### config.mk
export PLATFORM = asap7
export DESIGN_NAME = assert_monitor_multi_flat
export DESIGN_NICKNAME = d
export VERILOG_FILES = /design/src/rtl/assert_mon_pkg.sv /design/src/rtl/assert_monitor_multi_if.sv /design/src/rtl/assert_mon_chan.sv /design/src/rtl/assert_monitor_multi.sv /design/src/flat_wrapper.sv
export SDC_FILE = /design/constraint.sdc
export NUM_CORES = 1
export LEC_CHECK = 0
export ABC_AREA = 1
export BUFFER_PORTS_ARGS = -buffer_cell BUFx2_ASAP7_75t_R
export CORE_MARGIN = 1.5
export CORE_UTILIZATION = 48
export CORNER = TC
export CTS_CLUSTER_DIAMETER = 25
export DETAILED_ROUTE_END_ITERATION = 10
export PLACE_DENSITY = 0.77
export SLEW_MARGIN = 10
export SYNTH_ARGS = -nofsm -noshare
export SYNTH_HDL_FRONTEND = slang
export SYNTH_SLANG_ARGS = --single-unit
### constraint.sdc
# times in ps, capacitances in fF
create_clock -name clk -period 500 [get_ports clk]
set_input_delay 125 -clock clk [delete_from_list [all_inputs] [get_ports clk]]
set_output_delay 125 -clock clk [all_outputs]
set_load 0.5 [all_outputs]
### src/rtl/assert_mon_pkg.sv
// Shared types and helpers for the multi-channel assertion monitor.
// Latency: none (types and pure functions only).
// Backpressure: not applicable.
package assert_mon_pkg;

   typedef enum logic [1:0] {
      IDLE    = 2'd0,
      ARMED   = 2'd1,
      TRIPPED = 2'd2
   } state_t;

   // Number of set bits in a vector of up to 32 bits.
   function automatic int unsigned popcount(input logic [31:0] v);
      int unsigned n;
      n = 0;
      for (int i = 0; i < 32; i++) begin
         n = n + {31'b0, v[i]};
      end
      return n;
   endfunction

   // Index of the lowest set bit; 0 when the vector is empty.
   function automatic int unsigned lowest_set(input logic [31:0] v);
      int unsigned idx;
      idx = 0;
      for (int i = 31; i >= 0; i--) begin
         if (v[i]) idx = i;
      end
      return idx;
   endfunction

endpackage

### src/rtl/assert_monitor_multi_if.sv
// Control and data bus of the monitor: enable, clear, watched channels and their copy.
// Latency: none (wires only).
// Backpressure: none; the monitor accepts every cycle.
interface assert_monitor_multi_if #(
   parameter int CHANNELS = 4,
   parameter int DATA_W   = 4
);
   logic                         en;
   logic                         clr;
   logic [CHANNELS*DATA_W-1:0]   data_in;
   logic [CHANNELS*DATA_W-1:0]   data_out;

   modport master (output en, output clr, output data_in, input data_out);
   modport slave  (input en, input clr, input data_in, output data_out);
endinterface

### src/rtl/assert_mon_chan.sv
// One channel of the monitor: forbidden-value compare and sticky failure bit.
// Latency: hit is combinational; sticky updates at the next edge.
// Backpressure: none.
module assert_mon_chan #(
   parameter int                DATA_W     = 4,
   parameter logic [DATA_W-1:0] FORBID_VAL = {DATA_W{1'b1}}
) (
   input  logic              clk,
   input  logic              rst_n,
   input  logic              clr,
   input  logic              chk,
   input  logic [DATA_W-1:0] data,
   output logic              hit,
   output logic              sticky
);

   assign hit = chk && (data == FORBID_VAL);

   // Sticky bit: set by any hit, only cleared by clr or reset.
   always_ff @(posedge clk or negedge rst_n) begin
      if (!rst_n)   sticky <= 1'b0;
      else if (clr) sticky <= 1'b0;
      else if (hit) sticky <= 1'b1;
   end

endmodule

### src/rtl/assert_monitor_multi.sv
// Multi-channel runtime assertion monitor with cycle counter, sticky flags and first-failure capture.
// Latency: all status outputs register one edge after the checked cycle; armed is combinational.
// Backpressure: none; en freezes counting and checking, clr wins over en.
module assert_monitor_multi
   import assert_mon_pkg::*;
#(
   parameter int                CHANNELS   = 4,
   parameter int                DATA_W     = 4,
   parameter int                CNT_W      = 4,
   parameter int                ARM_THRESH = 10,
   parameter logic [DATA_W-1:0] FORBID_VAL = {DATA_W{1'b1}},
   parameter int                FAIL_CNT_W = 8,
   parameter int                CHAN_IDX_W = (CHANNELS > 1) ? $clog2(CHANNELS) : 1
) (
   input  logic                  clk,
   input  logic                  rst_n,
   assert_monitor_multi_if.slave bus,
   output logic [CNT_W-1:0]      cycle_cnt,
   output logic                  armed,
   output logic                  overflow_flag,
   output logic [CHANNELS-1:0]   fail_now,
   output logic [CHANNELS-1:0]   fail_sticky,
   output logic [FAIL_CNT_W-1:0] fail_count,
   output logic                  first_fail_valid,
   output logic [CHAN_IDX_W-1:0] first_fail_chan,
   output logic [CNT_W-1:0]      first_fail_cycle,
   output logic [1:0]            state
);

   localparam logic [CNT_W-1:0]      ARM_T    = CNT_W'(ARM_THRESH);
   localparam logic [CNT_W-1:0]      CNT_MAX  = {CNT_W{1'b1}};
   localparam logic [FAIL_CNT_W-1:0] FAIL_MAX = {FAIL_CNT_W{1'b1}};

   state_t                  state_q, state_d;
   logic                    chk;
   logic                    wrap;
   logic [CHANNELS-1:0]     hit;
   logic [CNT_W-1:0]        cnt_next;
   logic [31:0]             fail_sum;
   logic [FAIL_CNT_W-1:0]   fail_count_d;

   assign armed    = cycle_cnt > ARM_T;
   // clr discards the hits of its own cycle, so it masks the check here.
   assign chk      = bus.en && armed && !bus.clr;
   assign wrap     = bus.en && (cycle_cnt == CNT_MAX);
   assign cnt_next = cycle_cnt + CNT_W'(1);
   assign state    = state_q;

   for (genvar i = 0; i < CHANNELS; i++) begin : g_chan
      assert_mon_chan #(
         .DATA_W     (DATA_W),
         .FORBID_VAL (FORBID_VAL)
      ) u_chan (
         .clk    (clk),
         .rst_n  (rst_n),
         .clr    (bus.clr),
         .chk    (chk),
         .data   (bus.data_in[i*DATA_W +: DATA_W]),
         .hit    (hit[i]),
         .sticky (fail_sticky[i])
      );
   end

   // Saturating add of this cycle's hit count onto the running total.
   always_comb begin
      fail_sum     = 32'(fail_count) + popcount(32'(hit));
      fail_count_d = (fail_sum > 32'(FAIL_MAX)) ? FAIL_MAX : FAIL_CNT_W'(fail_sum);
   end

   // Registered copy of the watched bus, independent of en and clr.
   always_ff @(posedge clk or negedge rst_n) begin
      if (!rst_n) bus.data_out <= '0;
      else        bus.data_out <= bus.data_in;
   end

   // Counter, overflow, pulse, failure total and first-failure capture.
   always_ff @(posedge clk or negedge rst_n) begin
      if (!rst_n) begin
         cycle_cnt        <= '0;
         overflow_flag    <= 1'b0;
         fail_now         <= '0;
         fail_count       <= '0;
         first_fail_valid <= 1'b0;
         first_fail_chan  <= '0;
         first_fail_cycle <= '0;
      end else if (bus.clr) begin
         cycle_cnt        <= '0;
         overflow_flag    <= 1'b0;
         fail_now         <= '0;
         fail_count       <= '0;
         first_fail_valid <= 1'b0;
         first_fail_chan  <= '0;
         first_fail_cycle <= '0;
      end else begin
         fail_now <= hit;
         if (bus.en) cycle_cnt     <= cnt_next;
         if (wrap)   overflow_flag <= 1'b1;
         if (|hit)   fail_count    <= fail_count_d;
         if ((|hit) && !first_fail_valid) begin
            first_fail_valid <= 1'b1;
            first_fail_chan  <= CHAN_IDX_W'(lowest_set(32'(hit)));
            first_fail_cycle <= cycle_cnt;
         end
      end
   end

   // State register.
   always_ff @(posedge clk or negedge rst_n) begin
      if (!rst_n) state_q <= IDLE;
      else        state_q <= state_d;
   end

   // Next state: TRIPPED is terminal until clr; otherwise follow the next count.
   always_comb begin
      state_d = state_q;
      if (bus.clr) begin
         state_d = IDLE;
      end else if (bus.en) begin
         if (state_q == TRIPPED || (|hit)) state_d = TRIPPED;
         else if (cnt_next > ARM_T)        state_d = ARMED;
         else                              state_d = IDLE;
      end
   end

endmodule

### src/flat_wrapper.sv
// flat-port wrapper written by rule: the top's interface ports become plain ports
module assert_monitor_multi_flat import assert_mon_pkg::*;
#(
   parameter int                CHANNELS   = 4,
   parameter int                DATA_W     = 4,
   parameter int                CNT_W      = 4,
   parameter int                ARM_THRESH = 10,
   parameter logic [DATA_W-1:0] FORBID_VAL = {DATA_W{1'b1}},
   parameter int                FAIL_CNT_W = 8,
   parameter int                CHAN_IDX_W = (CHANNELS > 1) ? $clog2(CHANNELS) : 1
)
  (clk, rst_n, cycle_cnt, armed, overflow_flag, fail_now, fail_sticky, fail_count, first_fail_valid, first_fail_chan, first_fail_cycle, state, bus_en, bus_clr, bus_data_in, bus_data_out);
  assert_monitor_multi_if #(.CHANNELS(CHANNELS), .DATA_W(DATA_W)) bus_i ();
  input  logic clk;
  input  logic rst_n;
  output logic [CNT_W-1:0] cycle_cnt;
  output logic armed;
  output logic overflow_flag;
  output logic [CHANNELS-1:0] fail_now;
  output logic [CHANNELS-1:0] fail_sticky;
  output logic [FAIL_CNT_W-1:0] fail_count;
  output logic first_fail_valid;
  output logic [CHAN_IDX_W-1:0] first_fail_chan;
  output logic [CNT_W-1:0] first_fail_cycle;
  output logic [1:0] state;
  input wire logic [$bits(bus_i.en)-1:0] bus_en;
  input wire logic [$bits(bus_i.clr)-1:0] bus_clr;
  input wire logic [$bits(bus_i.data_in)-1:0] bus_data_in;
  output wire logic [$bits(bus_i.data_out)-1:0] bus_data_out;
  assign bus_i.en = bus_en;
  assign bus_i.clr = bus_clr;
  assign bus_i.data_in = bus_data_in;
  assign bus_data_out = bus_i.data_out;
  assert_monitor_multi #(.CHANNELS(CHANNELS), .DATA_W(DATA_W), .CNT_W(CNT_W), .ARM_THRESH(ARM_THRESH), .FORBID_VAL(FORBID_VAL), .FAIL_CNT_W(FAIL_CNT_W), .CHAN_IDX_W(CHAN_IDX_W)) u_core (.clk(clk), .rst_n(rst_n), .bus(bus_i), .cycle_cnt(cycle_cnt), .armed(armed), .overflow_flag(overflow_flag), .fail_now(fail_now), .fail_sticky(fail_sticky), .fail_count(fail_count), .first_fail_valid(first_fail_valid), .first_fail_chan(first_fail_chan), .first_fail_cycle(first_fail_cycle), .state(state));
endmodule
### asap7_excerpts/config.mk
# Excerpt of asap7/config.mk
# A value set with ?= is a default, which the design's own settings replace.
export DONT_USE_CELLS          = *x1p*_ASAP7* *xp*_ASAP7*
export DONT_USE_CELLS          += SDF* ICG*
export MIN_ROUTING_LAYER       ?= M2
export MIN_CLK_ROUTING_LAYER   ?= M4
export MAX_ROUTING_LAYER       ?= M7
### asap7_excerpts/tech.lef
# Excerpt of asap7/lef/asap7_tech_1x_201209.lef
LAYER M2
  TYPE ROUTING ;
  DIRECTION HORIZONTAL ;
  WIDTH 0.018 ;
  PITCH 0.045 0.036 ;
END M2
LAYER M3
  TYPE ROUTING ;
  DIRECTION VERTICAL ;
  PITCH 0.036 ;
  WIDTH 0.018 ;
END M3
LAYER M4
  TYPE ROUTING ;
  DIRECTION HORIZONTAL ;
  PITCH 0.048 ;
  WIDTH 0.024 ;
END M4
LAYER M5
  TYPE ROUTING ;
  DIRECTION VERTICAL ;
  PITCH 0.048 ;
  WIDTH 0.024 ;
END M5
LAYER M6
  TYPE ROUTING ;
  DIRECTION HORIZONTAL ;
  PITCH 0.064 ;
  WIDTH 0.032 ;
END M6
LAYER M7
  TYPE ROUTING ;
  DIRECTION VERTICAL ;
  PITCH 0.064 ;
  WIDTH 0.032 ;
  TYPE ROUTING ;
  DIRECTION VERTICAL ;
END M7
# Excerpt of asap7/lef/asap7sc7p5t_28_R_1x_220121a.lef
SITE asap7sc7p5t
  CLASS CORE ;
  SIZE 0.054 BY 0.270 ;
END asap7sc7p5t
### asap7_excerpts/setRC.tcl
# Excerpt of asap7/setRC.tcl
# kohm/um and fF/um, for estimates until the routed wires are extracted.
set_layer_rc -layer M2 -resistance 4.62311E-02 -capacitance 1.84542E-01
set_layer_rc -layer M3 -resistance 3.63251E-02 -capacitance 1.53955E-01
set_layer_rc -layer M4 -resistance 2.03083E-02 -capacitance 1.89434E-01
set_layer_rc -layer M5 -resistance 1.93005E-02 -capacitance 1.71593E-01
set_layer_rc -layer M6 -resistance 1.18619E-02 -capacitance 1.76146E-01
set_layer_rc -layer M7 -resistance 1.25311E-02 -capacitance 1.47030E-01
set_wire_rc -signal -resistance 3.23151E-02 -capacitance 1.73323E-01
set_wire_rc -clock -resistance 5.13971E-02 -capacitance 1.44549E-01
### asap7_excerpts/cells.lib
/* Parts of the Liberty data used for synthesis and timing (excerpt, values as in the source).
   Cells: for some kinds of gate, the type with the most instances after synthesis (run 1). It also
   covers part of the worst setup path after synthesis (run 1). Some of that path's arcs have their
   delay table, in full. Of an arc's conditions, only those that set its delay on the path are kept.
   All files have the units and conditions of the first. Other cells, attributes and tables are
   omitted. */
/* asap7/lib/NLDM/asap7sc7p5t_INVBUF_RVT_TT_nldm_220122.lib.gz */
library (asap7sc7p5t_INVBUF_RVT_TT_nldm_211120) {
  delay_model : table_lookup;
  capacitive_load_unit (1,ff);
  leakage_power_unit : "1pW";
  time_unit : "1ps";
  voltage_unit : "1V";
  nom_temperature : 25;
  nom_voltage : 0.7;
  operating_conditions (PVT_0P7V_25C) {
    process : 1;
    temperature : 25;
    voltage : 0.7;
  }
  lu_table_template (delay_template_7x7_x1) {
    variable_1 : input_net_transition;
    variable_2 : total_output_net_capacitance;
  }
  cell (INVx1_ASAP7_75t_R) {
    area : 0.04374;
    leakage_power () {
      value : 51.1588;
    }
    pin (Y) {
      direction : output;
      function : "!A";
    }
    pin (A) {
      direction : input;
      capacitance : 0.619928;
    }
  }
  cell (INVx3_ASAP7_75t_R) {
    area : 0.0729;
    pin (Y) {
      direction : output;
      function : "!A";
      timing () {
        related_pin : "A";
        timing_sense : negative_unate;
        timing_type : combinational;
        cell_fall (delay_template_7x7_x1) {
          index_1 ("5, 10, 20, 40, 80, 160, 320");
          index_2 ("1.44, 2.88, 5.76, 11.52, 23.04, 46.08, 92.16");
          values ( \
            "5.02483, 6.60537, 9.76791, 16.0529, 28.5313, 53.49, 103.442", \
            "6.43062, 8.34563, 11.4836, 17.7814, 30.2874, 55.1746, 105.261", \
            "8.38607, 10.9878, 14.9703, 21.4408, 33.7908, 58.6813, 108.671", \
            "10.9016, 14.5221, 19.9901, 28.1584, 40.9919, 65.9456, 115.663", \
            "14.0775, 19.1248, 26.7309, 38.0251, 54.6368, 79.9239, 129.536", \
            "18.0532, 24.9279, 35.4328, 51.2369, 74.2073, 107.778, 158.647", \
            "22.4354, 31.8208, 46.311, 68.1924, 99.9926, 145.174, 213.178" \
          );
        }
      }
    }
    pin (A) {
      direction : input;
      capacitance : 1.76686;
    }
  }
}
/* asap7/lib/NLDM/asap7sc7p5t_SEQ_RVT_TT_nldm_220123.lib */
library (asap7sc7p5t_SEQ_RVT_TT_nldm_220123) {
  cell (DFFASRHQNx1_ASAP7_75t_R) {
    area : 0.37908;
    leakage_power () {
      value : 288.555;
    }
    pin (QN) {
      direction : output;
      function : "IQN";
    }
    pin (CLK) {
      direction : input;
      capacitance : 0.462899;
    }
    pin (D) {
      direction : input;
      capacitance : 0.561679;
    }
    pin (RESETN) {
      direction : input;
      capacitance : 0.73979;
    }
    pin (SETN) {
      direction : input;
      capacitance : 1.07945;
    }
    ff (IQN,IQNN) {
      clear : "!SETN";
      clocked_on : "CLK";
      next_state : "!D";
      preset : "!RESETN";
    }
  }
}
/* asap7/lib/NLDM/asap7sc7p5t_SIMPLE_RVT_TT_nldm_211120.lib.gz */
library (asap7sc7p5t_SIMPLE_RVT_TT_nldm_211120) {
  lu_table_template (delay_template_7x7_x1) {
    variable_1 : input_net_transition;
    variable_2 : total_output_net_capacitance;
  }
  cell (FAx1_ASAP7_75t_R) {
    area : 0.20412;
    pin (CON) {
      direction : output;
      function : "(!A * !B) + (!A * !CI) + (!B * !CI)";
      timing () {
        related_pin : "CI";
        timing_sense : negative_unate;
        timing_type : combinational;
        when : "(!A * B)";
        cell_rise (delay_template_7x7_x1) {
          index_1 ("5, 10, 20, 40, 80, 160, 320");
          index_2 ("0.72, 1.44, 2.88, 5.76, 11.52, 23.04, 46.08");
          values ( \
            "18.5292, 24.3588, 35.7799, 58.4032, 103.493, 193.529, 373.62", \
            "20.0723, 25.8776, 37.3081, 60.1437, 105.255, 195.299, 375.353", \
            "23.0903, 28.9828, 40.3977, 63.193, 108.287, 198.24, 378.392", \
            "29.4827, 35.5839, 47.0042, 69.6555, 114.823, 204.723, 384.704", \
            "38.4409, 46.6601, 60.2238, 83.0802, 127.573, 217.715, 398.184", \
            "50.8361, 61.5532, 79.7082, 108.747, 155.583, 244.996, 424.536", \
            "67.4513, 81.5754, 105.874, 144.815, 205.82, 300.854, 479.231" \
          );
        }
      }
    }
    pin (SN) {
      direction : output;
      function : "(A * B * !CI) + (A * !B * CI) + (!A * B * CI) + (!A * !B * !CI)";
    }
    pin (A) {
      direction : input;
      capacitance : 1.82696;
    }
    pin (B) {
      direction : input;
      capacitance : 1.99671;
    }
    pin (CI) {
      direction : input;
      capacitance : 1.49446;
    }
  }
  cell (NAND2x1_ASAP7_75t_R) {
    area : 0.08748;
    leakage_power () {
      value : 91.2355;
    }
    pin (Y) {
      direction : output;
      function : "(!A) + (!B)";
    }
    pin (A) {
      direction : input;
      capacitance : 0.990183;
    }
    pin (B) {
      direction : input;
      capacitance : 0.990331;
    }
  }
  cell (NOR3x2_ASAP7_75t_R) {
    area : 0.2916;
    pin (Y) {
      direction : output;
      function : "(!A * !B * !C)";
      timing () {
        related_pin : "B";
        timing_sense : negative_unate;
        timing_type : combinational;
        cell_fall (delay_template_7x7_x1) {
          index_1 ("5, 10, 20, 40, 80, 160, 320");
          index_2 ("1.44, 2.88, 5.76, 11.52, 23.04, 46.08, 92.16");
          values ( \
            "10.6934, 13.2169, 18.0831, 27.6316, 46.542, 84.2516, 159.557", \
            "12.3146, 14.8671, 19.7299, 29.3453, 48.2533, 85.8795, 161.213", \
            "15.594, 18.2347, 23.1559, 32.7331, 51.7101, 89.3032, 164.609", \
            "20.7118, 24.1255, 30.0652, 39.98, 58.4802, 96.2762, 171.689", \
            "27.6613, 32.4881, 40.3157, 53.0198, 73.2638, 111.068, 186.024", \
            "37.7985, 44.1022, 54.3031, 71.8935, 98.6224, 140.036, 214.932", \
            "52.3274, 60.7868, 74.9478, 98.3399, 134.583, 189.674, 274.251" \
          );
        }
      }
    }
    pin (A) {
      direction : input;
      capacitance : 2.66285;
    }
    pin (B) {
      direction : input;
      capacitance : 2.60414;
    }
    pin (C) {
      direction : input;
      capacitance : 2.40228;
    }
  }
}
## Use of the excerpt's cells after synthesis (run 1)

Cells by type:

| library cell | number | area (um^2) |
|---|---|---|
| INVx1 | 56 | 2.449 |
| DFFASRHQNx1 | 46 | 17.438 |
| NAND2x1 | 16 | 1.400 |
| FAx1 | 2 | 0.408 |
| INVx3 | 2 | 0.146 |
| NOR3x2 | 1 | 0.292 |
| types not in the excerpt (27) | 104 | 11.168 |
| all cells | 227 | 33.301 |

## Cell delays on the worst setup path before layout (run 1)

Ideal clock, no wire load.

| launch | value |
|---|---|
| kind | input -> register |
| input arrival | 125.0 ps |

Arcs:

| library cell | arc | edge in and out | input transition (ps) | fanout | load (fF) | arc delay (ps) |
|---|---|---|---|---|---|---|
| BUFx6f | A -> Y | rise -> rise | 0.0 | 8 | 10.30 | 18.7 |
| NOR3x2 | B -> Y | rise -> fall | 19.3 | 2 | 2.44 | 17.2 |
| NAND2x2 | B -> Y | fall -> rise | 28.4 | 5 | 5.50 | 25.3 |
| AO21x1 | B -> Y | rise -> rise | 35.4 | 3 | 2.56 | 29.4 |
| NOR2x1 | B -> Y | rise -> fall | 26.9 | 1 | 1.49 | 16.7 |
| FAx1 | CI -> CON | fall -> rise | 19.5 | 2 | 2.44 | 36.8 |
| FAx1 | CON -> SN | rise -> fall | 62.1 | 1 | 0.62 | 20.5 |
| INVx1 | A -> Y | fall -> rise | 26.0 | 2 | 1.55 | 17.4 |
| AND3x2 | C -> Y | rise -> rise | 20.3 | 3 | 3.41 | 36.8 |
| INVx3 | A -> Y | rise -> fall | 23.2 | 2 | 2.75 | 11.3 |
| FAx1 | CI -> CON | fall -> rise | 12.0 | 3 | 2.91 | 38.2 |
| MAJx2 | C -> Y | rise -> rise | 72.1 | 5 | 3.22 | 40.8 |
| AND3x1 | A -> Y | rise -> rise | 21.0 | 3 | 2.89 | 36.5 |
| INVx2 | A -> Y | rise -> fall | 31.1 | 3 | 2.38 | 13.9 |
| OA21x2 | B -> Y | fall -> fall | 15.1 | 1 | 1.07 | 19.8 |
| OAI22x1 | A1 -> Y | fall -> rise | 10.1 | 1 | 0.56 | 10.9 |

| at the end point | value |
|---|---|
| arrival time | 515.3 ps |
| data required time | 471.6 ps |
| slack | -43.8 ps |

==> metrics, run 1 <==
status finished clean; max-slew violation count 0; Placed Cells incl. Taps roughly 410; post-synthesis adder-cell area fraction 0.0162; post-route minimum period ~460 ps; RSZ-0062 raised after global routing false; xor/xnor share of the synthesized area 0; vias in the first global route 2211; Die Height approximately 11 um; Final GP Congestion around 0.51; worst vdd ir approximately 1.4 mV; CP Launch Type input port; Rel. slew slack 0.375; CTS tree built; Yosys warning count 1; Remaining DRCs 0; Initial Util 0.494; Antenna Violating Nets Remaining 0; Cell Area, Synth ~33 um2; largest net degree at the start of global routing 47; Root Buffer BUFx2; CTS hold repair buffers 0; largest family of logic cells by synthesized area simple AND/OR/NAND/NOR gates; num rows 30; Final Instance Count excl. Fillers ~420; Main synth FF type DFFASRHQNx1; fin crit share 0.927; clock buffers created by TritonCTS 5; grt ovf 0; Fill cells 387; Critical Path RT between 500 and 600 ps; Critical Path AT between 500 and 600 ps; Die Wd 11.3 um; post-synthesis average cell area 0.147 um2; complex-gate fraction of the synthesized area 0.158; clock slew at reported path FFs a little under 40 ps; CTS H-Tree Depth 2; Top-Level Pins 67; FMAX ~2.2 GHz; Resized cells post-CTS 0; register cell area after layout 17.4 um2; Worst Setup End Kind flop; CTS Buffer Depth 2; Power Density between 3000 and 4000 nW/um2; Synth Instances 227; final WL 629 um; multi-input logic area roughly 12 um2; drt initial violations 33; GRT Overall Usage 0.0624; overall power between 100 and 150 uW; commonest non-fill, non-tap cell in the layout BUFx2; nets between 300 and 400; Async SR Flop Fraction 1.00; library cells used by synthesis 33; Routed WL per cell around 1.5 um; Diodes inserted 0; Clock Skews between 5 and 6 ps; crit path max fanout 4; Max Cap Viol 0; HP Class reg2reg; Final setup violation count 0; router iterations before antenna repair 2; final core occ 0.650; # port buffers 66; register bit total from synthesis 46; Area growth syn-to-layout 31.4%; Seq/Total Area, Yosys 0.524; global-route wire length before repair approximately 1000 um; Core ar. between 60 and 70 um2; most frequent cells in the layout BUFx2, INVx1, DFFASRHQNx1, TIEHIx1, BUFx3; Clk Latency, worst-skew pair 55 ps; simple-gate share of the synthesized area 0.191; Worst Tran Pin Value between 150 and 200 ps; die area between 100 and 150 um2; P_leak approximately 0.034 uW; routed vias/inst between 5 and 6; clk sinks 46; final hold violation count 0; Finished Cell Area roughly 44 um2; setup repair bufs after CTS 0; total number of vias about 2300; Post-DP HPWL approximately 530 um; critical path class in2reg; DP Area between 40 and 50 um2; share of cells above drive strength 1 0.360
[power by group]
part           internal (uW)  switching, uW  leakage, uW  total, uW
Clock                   27.0           33.0     0.000955       60.0
Combinational           5.93           11.3       0.0254       17.3
Sequential              70.1           1.19      0.00712       71.2
Total                    103           45.6       0.0335        149
[critical path, stage by stage]
cell     delay, ps
BUFx2           17
NAND2x1         14
NOR2x1          24
INVx2           18
AO21x1          26
NOR2x1          17
FAx1            60
INVx1           18
AND3x4          30
INVx4            8
FAx1            27
MAJx2           36
AND3x4          30
INVx3           10
OAI21x1          9
OAI21x1         16
NAND2x2         12
[stage by stage]
stage	setup TNS, ps	setup slack (ps)	hold WS, ps
after floorplan	-101	-24.0	54.0
after global placement	-118	-18.5	57.0
after detailed placement	-146	-22.7	57.4
after CTS	0	34.8	55.2
after global routing	0	16.3	57.0
final	0	36.5	55.3
[layout make-up]
type	count	area share
multi-input cells	109	0.283
repair buffers	84	0.146
tie cells	46	0.0460
flip-flops and latches	46	0.398
inverters	64	0.0690
well taps	60	0.0400
clock buffers	7	0.0177
[cells by family (layout without fill, tap and decap cells)]
logic type	Yosys count	count (layout)
compound gates	47	47
other cells	1	46
buf+inv	71	155
fa+ha+maj	3	3
simple gates	59	59
flops	46	46
[per-layer routing]
layer | global-route usage | vias to the layer above | wire length, um
M1 | - | 898 | -
M6 | 0 | 0 | 0
M5 | 0.0274 | 0 | 41
M4 | 0.0246 | 45 | 54
M7 | 0 | - | 0
M2 | 0.124 | 1211 | 217
M3 | 0.129 | 135 | 316
[cell usage after synthesis (5+ instances only)]
master / n / share of area
AND2x2: 5 / 0.013
AND3x1: 7 / 0.018
AO21x1: 13 / 0.034
AOI21x1: 5 / 0.018
DFFASRHQNx1: 46 / 0.52
INVx1: 56 / 0.074
INVx2: 5 / 0.0088
NAND2x1: 16 / 0.042
NOR2x1: 14 / 0.037
OA21x2: 8 / 0.025
OAI21x1: 7 / 0.025
OAI22x1: 7 / 0.031
[registers in the layout, indices dropped and copies added, names as in the netlist]
name                         count
u_core.fail_now                  4
u_core.g_chan.u_chan.sticky      4
u_core.overflow_flag             1
u_core.first_fail_cycle          4
u_core.first_fail_chan           2
u_core.cycle_cnt                 4
u_core.state                     2
u_core.bus.data_out             16
u_core.fail_count                8
u_core.first_fail_valid          1
[worst paths after layout]
path	slack, ps	startpoint	depth (start not counted)	to
worst max register to register	45	u_core.cycle_cnt[0]$_DFFE_PN0P_	14	u_core.fail_count[6]$_DFFE_PN0P_
max in group asynchronous	357	rst_n	1	u_core.fail_count[1]$_DFFE_PN0P_
worst max-delay path	37	bus_data_in[1]	17	u_core.fail_count[5]$_DFFE_PN0P_
min in group asynchronous	103	rst_n	1	u_core.overflow_flag$_DFFE_PN0P_
worst min register to register	55	u_core.first_fail_cycle[0]$_DFFE_PN0P_	1	u_core.first_fail_cycle[0]$_DFFE_PN0P_
worst min-delay path	55	u_core.first_fail_cycle[0]$_DFFE_PN0P_	1	u_core.first_fail_cycle[0]$_DFFE_PN0P_
No activity file was read; power rests on OpenSTA's default activity.
==> inputs of run 2 (changes only) <==
--- a/config.mk
+++ b/config.mk
@@ -12,6 +12,7 @@
 export CORNER = TC
 export CTS_CLUSTER_DIAMETER = 25
 export DETAILED_ROUTE_END_ITERATION = 10
+export MAX_ROUTING_LAYER = M5
 export PLACE_DENSITY = 0.77
 export SLEW_MARGIN = 10
 export SYNTH_ARGS = -nofsm -noshare
==> metrics, run 2 (synthesis gave the netlist of run 1 again) <==
RSZ-0062 raised after global routing false; die area 128 um2 (unchanged); Post-DP HPWL 530 um (-0.82%); drt initial violations 58 (+76%); total number of vias 2258 (-1.4%); Final GP Congestion 0.553 (+7.5%); # port buffers 66 (unchanged); Clk Latency, worst-skew pair 54 ps (about the same); grt ovf 0 (unchanged); Clock Skews 5.10 ps (-0.290 ps); routed vias/inst 5.43 (-1.4%); M3 wire len 297 um (-6.0%); multi-input logic area 12.4 um2 (unchanged); setup_tns 0 ps (unchanged); fin crit share 0.933 (+0.00565); Area growth syn-to-layout 31.4% (unchanged); CTS Buffer Depth 2 (unchanged); final hold violation count 0 (unchanged); Critical Path AT 503 ps (+2 ps); P_int 103 uW (about the same); clk sinks 46 (unchanged); Max Cap Viol 0 (unchanged); most frequent cells in the layout BUFx2, INVx1, DFFASRHQNx1, TIEHIx1, BUFx3; worst vdd ir 1.60 mV (+11%); Die Wd 11.3 um (unchanged); final WL 624 um (-0.79%); largest net degree at the start of global routing 47 (unchanged); share of cells above drive strength 1 0.360 (unchanged); combinational power share 0.117 (about the same); Critical Path RT 536 ps (about the same); DP Area 43.0 um2 (unchanged); post-route minimum period 466 ps (+2.82 ps); Top-Level Pins 67 (unchanged); Routed WL per cell 1.50 um (-0.79%); vias in the first global route 2223 (+0.54%); Largest stage delay, worst path 60 ps (about the same); Worst Setup End Kind flop; Die Height 11.3 um (unchanged); clock buffers created by TritonCTS 5 (unchanged); clock slew at reported path FFs 38 ps (about the same); CTS hold repair buffers 0 (unchanged); FMAX 2.14 GHz (-0.61%); commonest non-fill, non-tap cell in the layout BUFx2; clock power share 0.401 (-0.003); Core ar. 67.4 um2 (unchanged); global-route wire length before repair 1020 um (+0.59%); Rel. slew slack 0.383 (+0.00825); Final Instance Count excl. Fillers 416 (unchanged); Placed Cells incl. Taps 409 (unchanged); crit path max fanout 4 (unchanged); HP Class reg2reg; status finished clean; max reg flops 16 (unchanged); Cell Chain, Critical Path BUFx2 -> NAND2x1 -> NOR2x1 -> INVx2 -> AO21x1 -> NOR2x1 -> FAx1 -> INVx1 -> AND3x4 -> INVx4 -> FAx1 -> MAJx2 -> AND3x4 -> INVx3 -> OAI21x1 -> OAI21x1 -> NAND2x2; setup repair bufs after CTS 0 (unchanged); crit path launch bus_data_in[1]; CTS H-Tree Depth 2 (unchanged); Worst Path Buf+Inv 5 (unchanged); CP Launch Type input port; Antenna Violating Nets Remaining 0 (unchanged); CTS tree built; max-slew violation count 0 (unchanged); M4 wire len 52 um (-3.7%); Worst Tran Pin Value 197 ps (-2.64 ps); Finished Cell Area 43.8 um2 (unchanged); sequential share of power 0.482 (+0.002); critical path class in2reg; Initial Util 0.494 (unchanged); num rows 30 (unchanged); CP max stage cell FAx1; Top Registers u_core.bus.data_out: 16 flops, u_core.fail_count: 8 flops; worst r2r src u_core.cycle_cnt[0]$_DFFE_PN0P_; nets 378 (unchanged); sw frac 0.303 (-0.00337); Fill cells 364 (-5.9%); Root Buffer BUFx2; Power Density 3380 nW/um2 (-0.46%); Top reg by flops u_core.bus.data_out; P_leak 0.0335 uW (unchanged); Diodes inserted 0 (unchanged); Sw Pwr 44.8 uW (-1.6%); worst hold start u_core.first_fail_cycle[0]$_DFFE_PN0P_; Remaining DRCs 0 (unchanged); GRT Overall Usage 0.0818 (+0.0194); wl on M2 223 um (+2.8%); router iterations before antenna repair 3 (+1); Resized cells post-CTS 0 (unchanged); Final setup violation count 0 (unchanged); CP delay by family, top simple AND/OR/NAND/NOR gates; register cell area after layout 17.4 um2 (unchanged)
run 2: per-layer routing:
metal / part of all wire / track usage / vias up
M1: - / - / 898
M2: 0.36 / 0.129 / 1198
M3: 0.48 / 0.123 / 117
M4: 0.083 / 0.0211 / 45
M5: 0.082 / 0.0353 / 0
M6: 0 / - / 0
M7: 0 / - / -
run 2: worst paths after layout:
kind                                                              end  slack (ps)  cells after the start
max                                  u_core.fail_count[5]$_DFFE_PN0P_          34                     17
min                            u_core.first_fail_cycle[0]$_DFFE_PN0P_          56                      1
max reg2reg                          u_core.fail_count[6]$_DFFE_PN0P_          45                     14
min reg2reg                    u_core.first_fail_cycle[0]$_DFFE_PN0P_          56                      1
max in group asynchronous           u_core.bus.data_out[15]$_DFF_PN0_         357                      1
min in group asynchronous  u_core.g_chan[0].u_chan.sticky$_DFFE_PN0P_         104                      1
run 2: power by group through the flow:
stage	Sequential (uW)	Clock, uW	Combinational (uW)
2_1_floorplan	73.7	0	8.30
3_3_place_gp	73.8	0	17.2
3_5_place_dp	73.8	0	17.4
4_1_cts	71.3	60.2	17.4
5_1_grt	71.3	62.6	18.5
6_report	71.3	59.3	17.3
run 2: metrics by stage:
step | hold WS, ps | util | setup WS [ps] | power, uW
detailed placement | 57.5 | 0.638 | -25.1 | 91.2
floorplan | 54.0 | - | -24.0 | 82.0
global route | 56.9 | 0.650 | 18.4 | 152
CTS | 55.2 | 0.650 | 34.5 | 149
global placement | 57.0 | 0.638 | -18.1 | 90.9
finish | 55.7 | 0.650 | 33.7 | 148
run 2: layout make-up:
class,instances,share of cell area
sequential,46,0.398
multi-input combinational,109,0.283
timing repair buffer,84,0.146
inverter,64,0.0690
tie,46,0.0460
tap,60,0.0400
clock buffer,7,0.0177
run 2: worst reg2reg max path, stage delays in order, from the launching register on:
cell and delay (ps):
DFFASRHQNx1 83, OAI21x1 41, NAND2x2 20, NOR3x1 19, NOR2x1 20, FAx1 61, INVx1 18, AND3x4 31
INVx4 9, FAx1 27, MAJx2 37, BUFx3 22, NAND2x1 13, OAI21x1 14, AO32x1 26
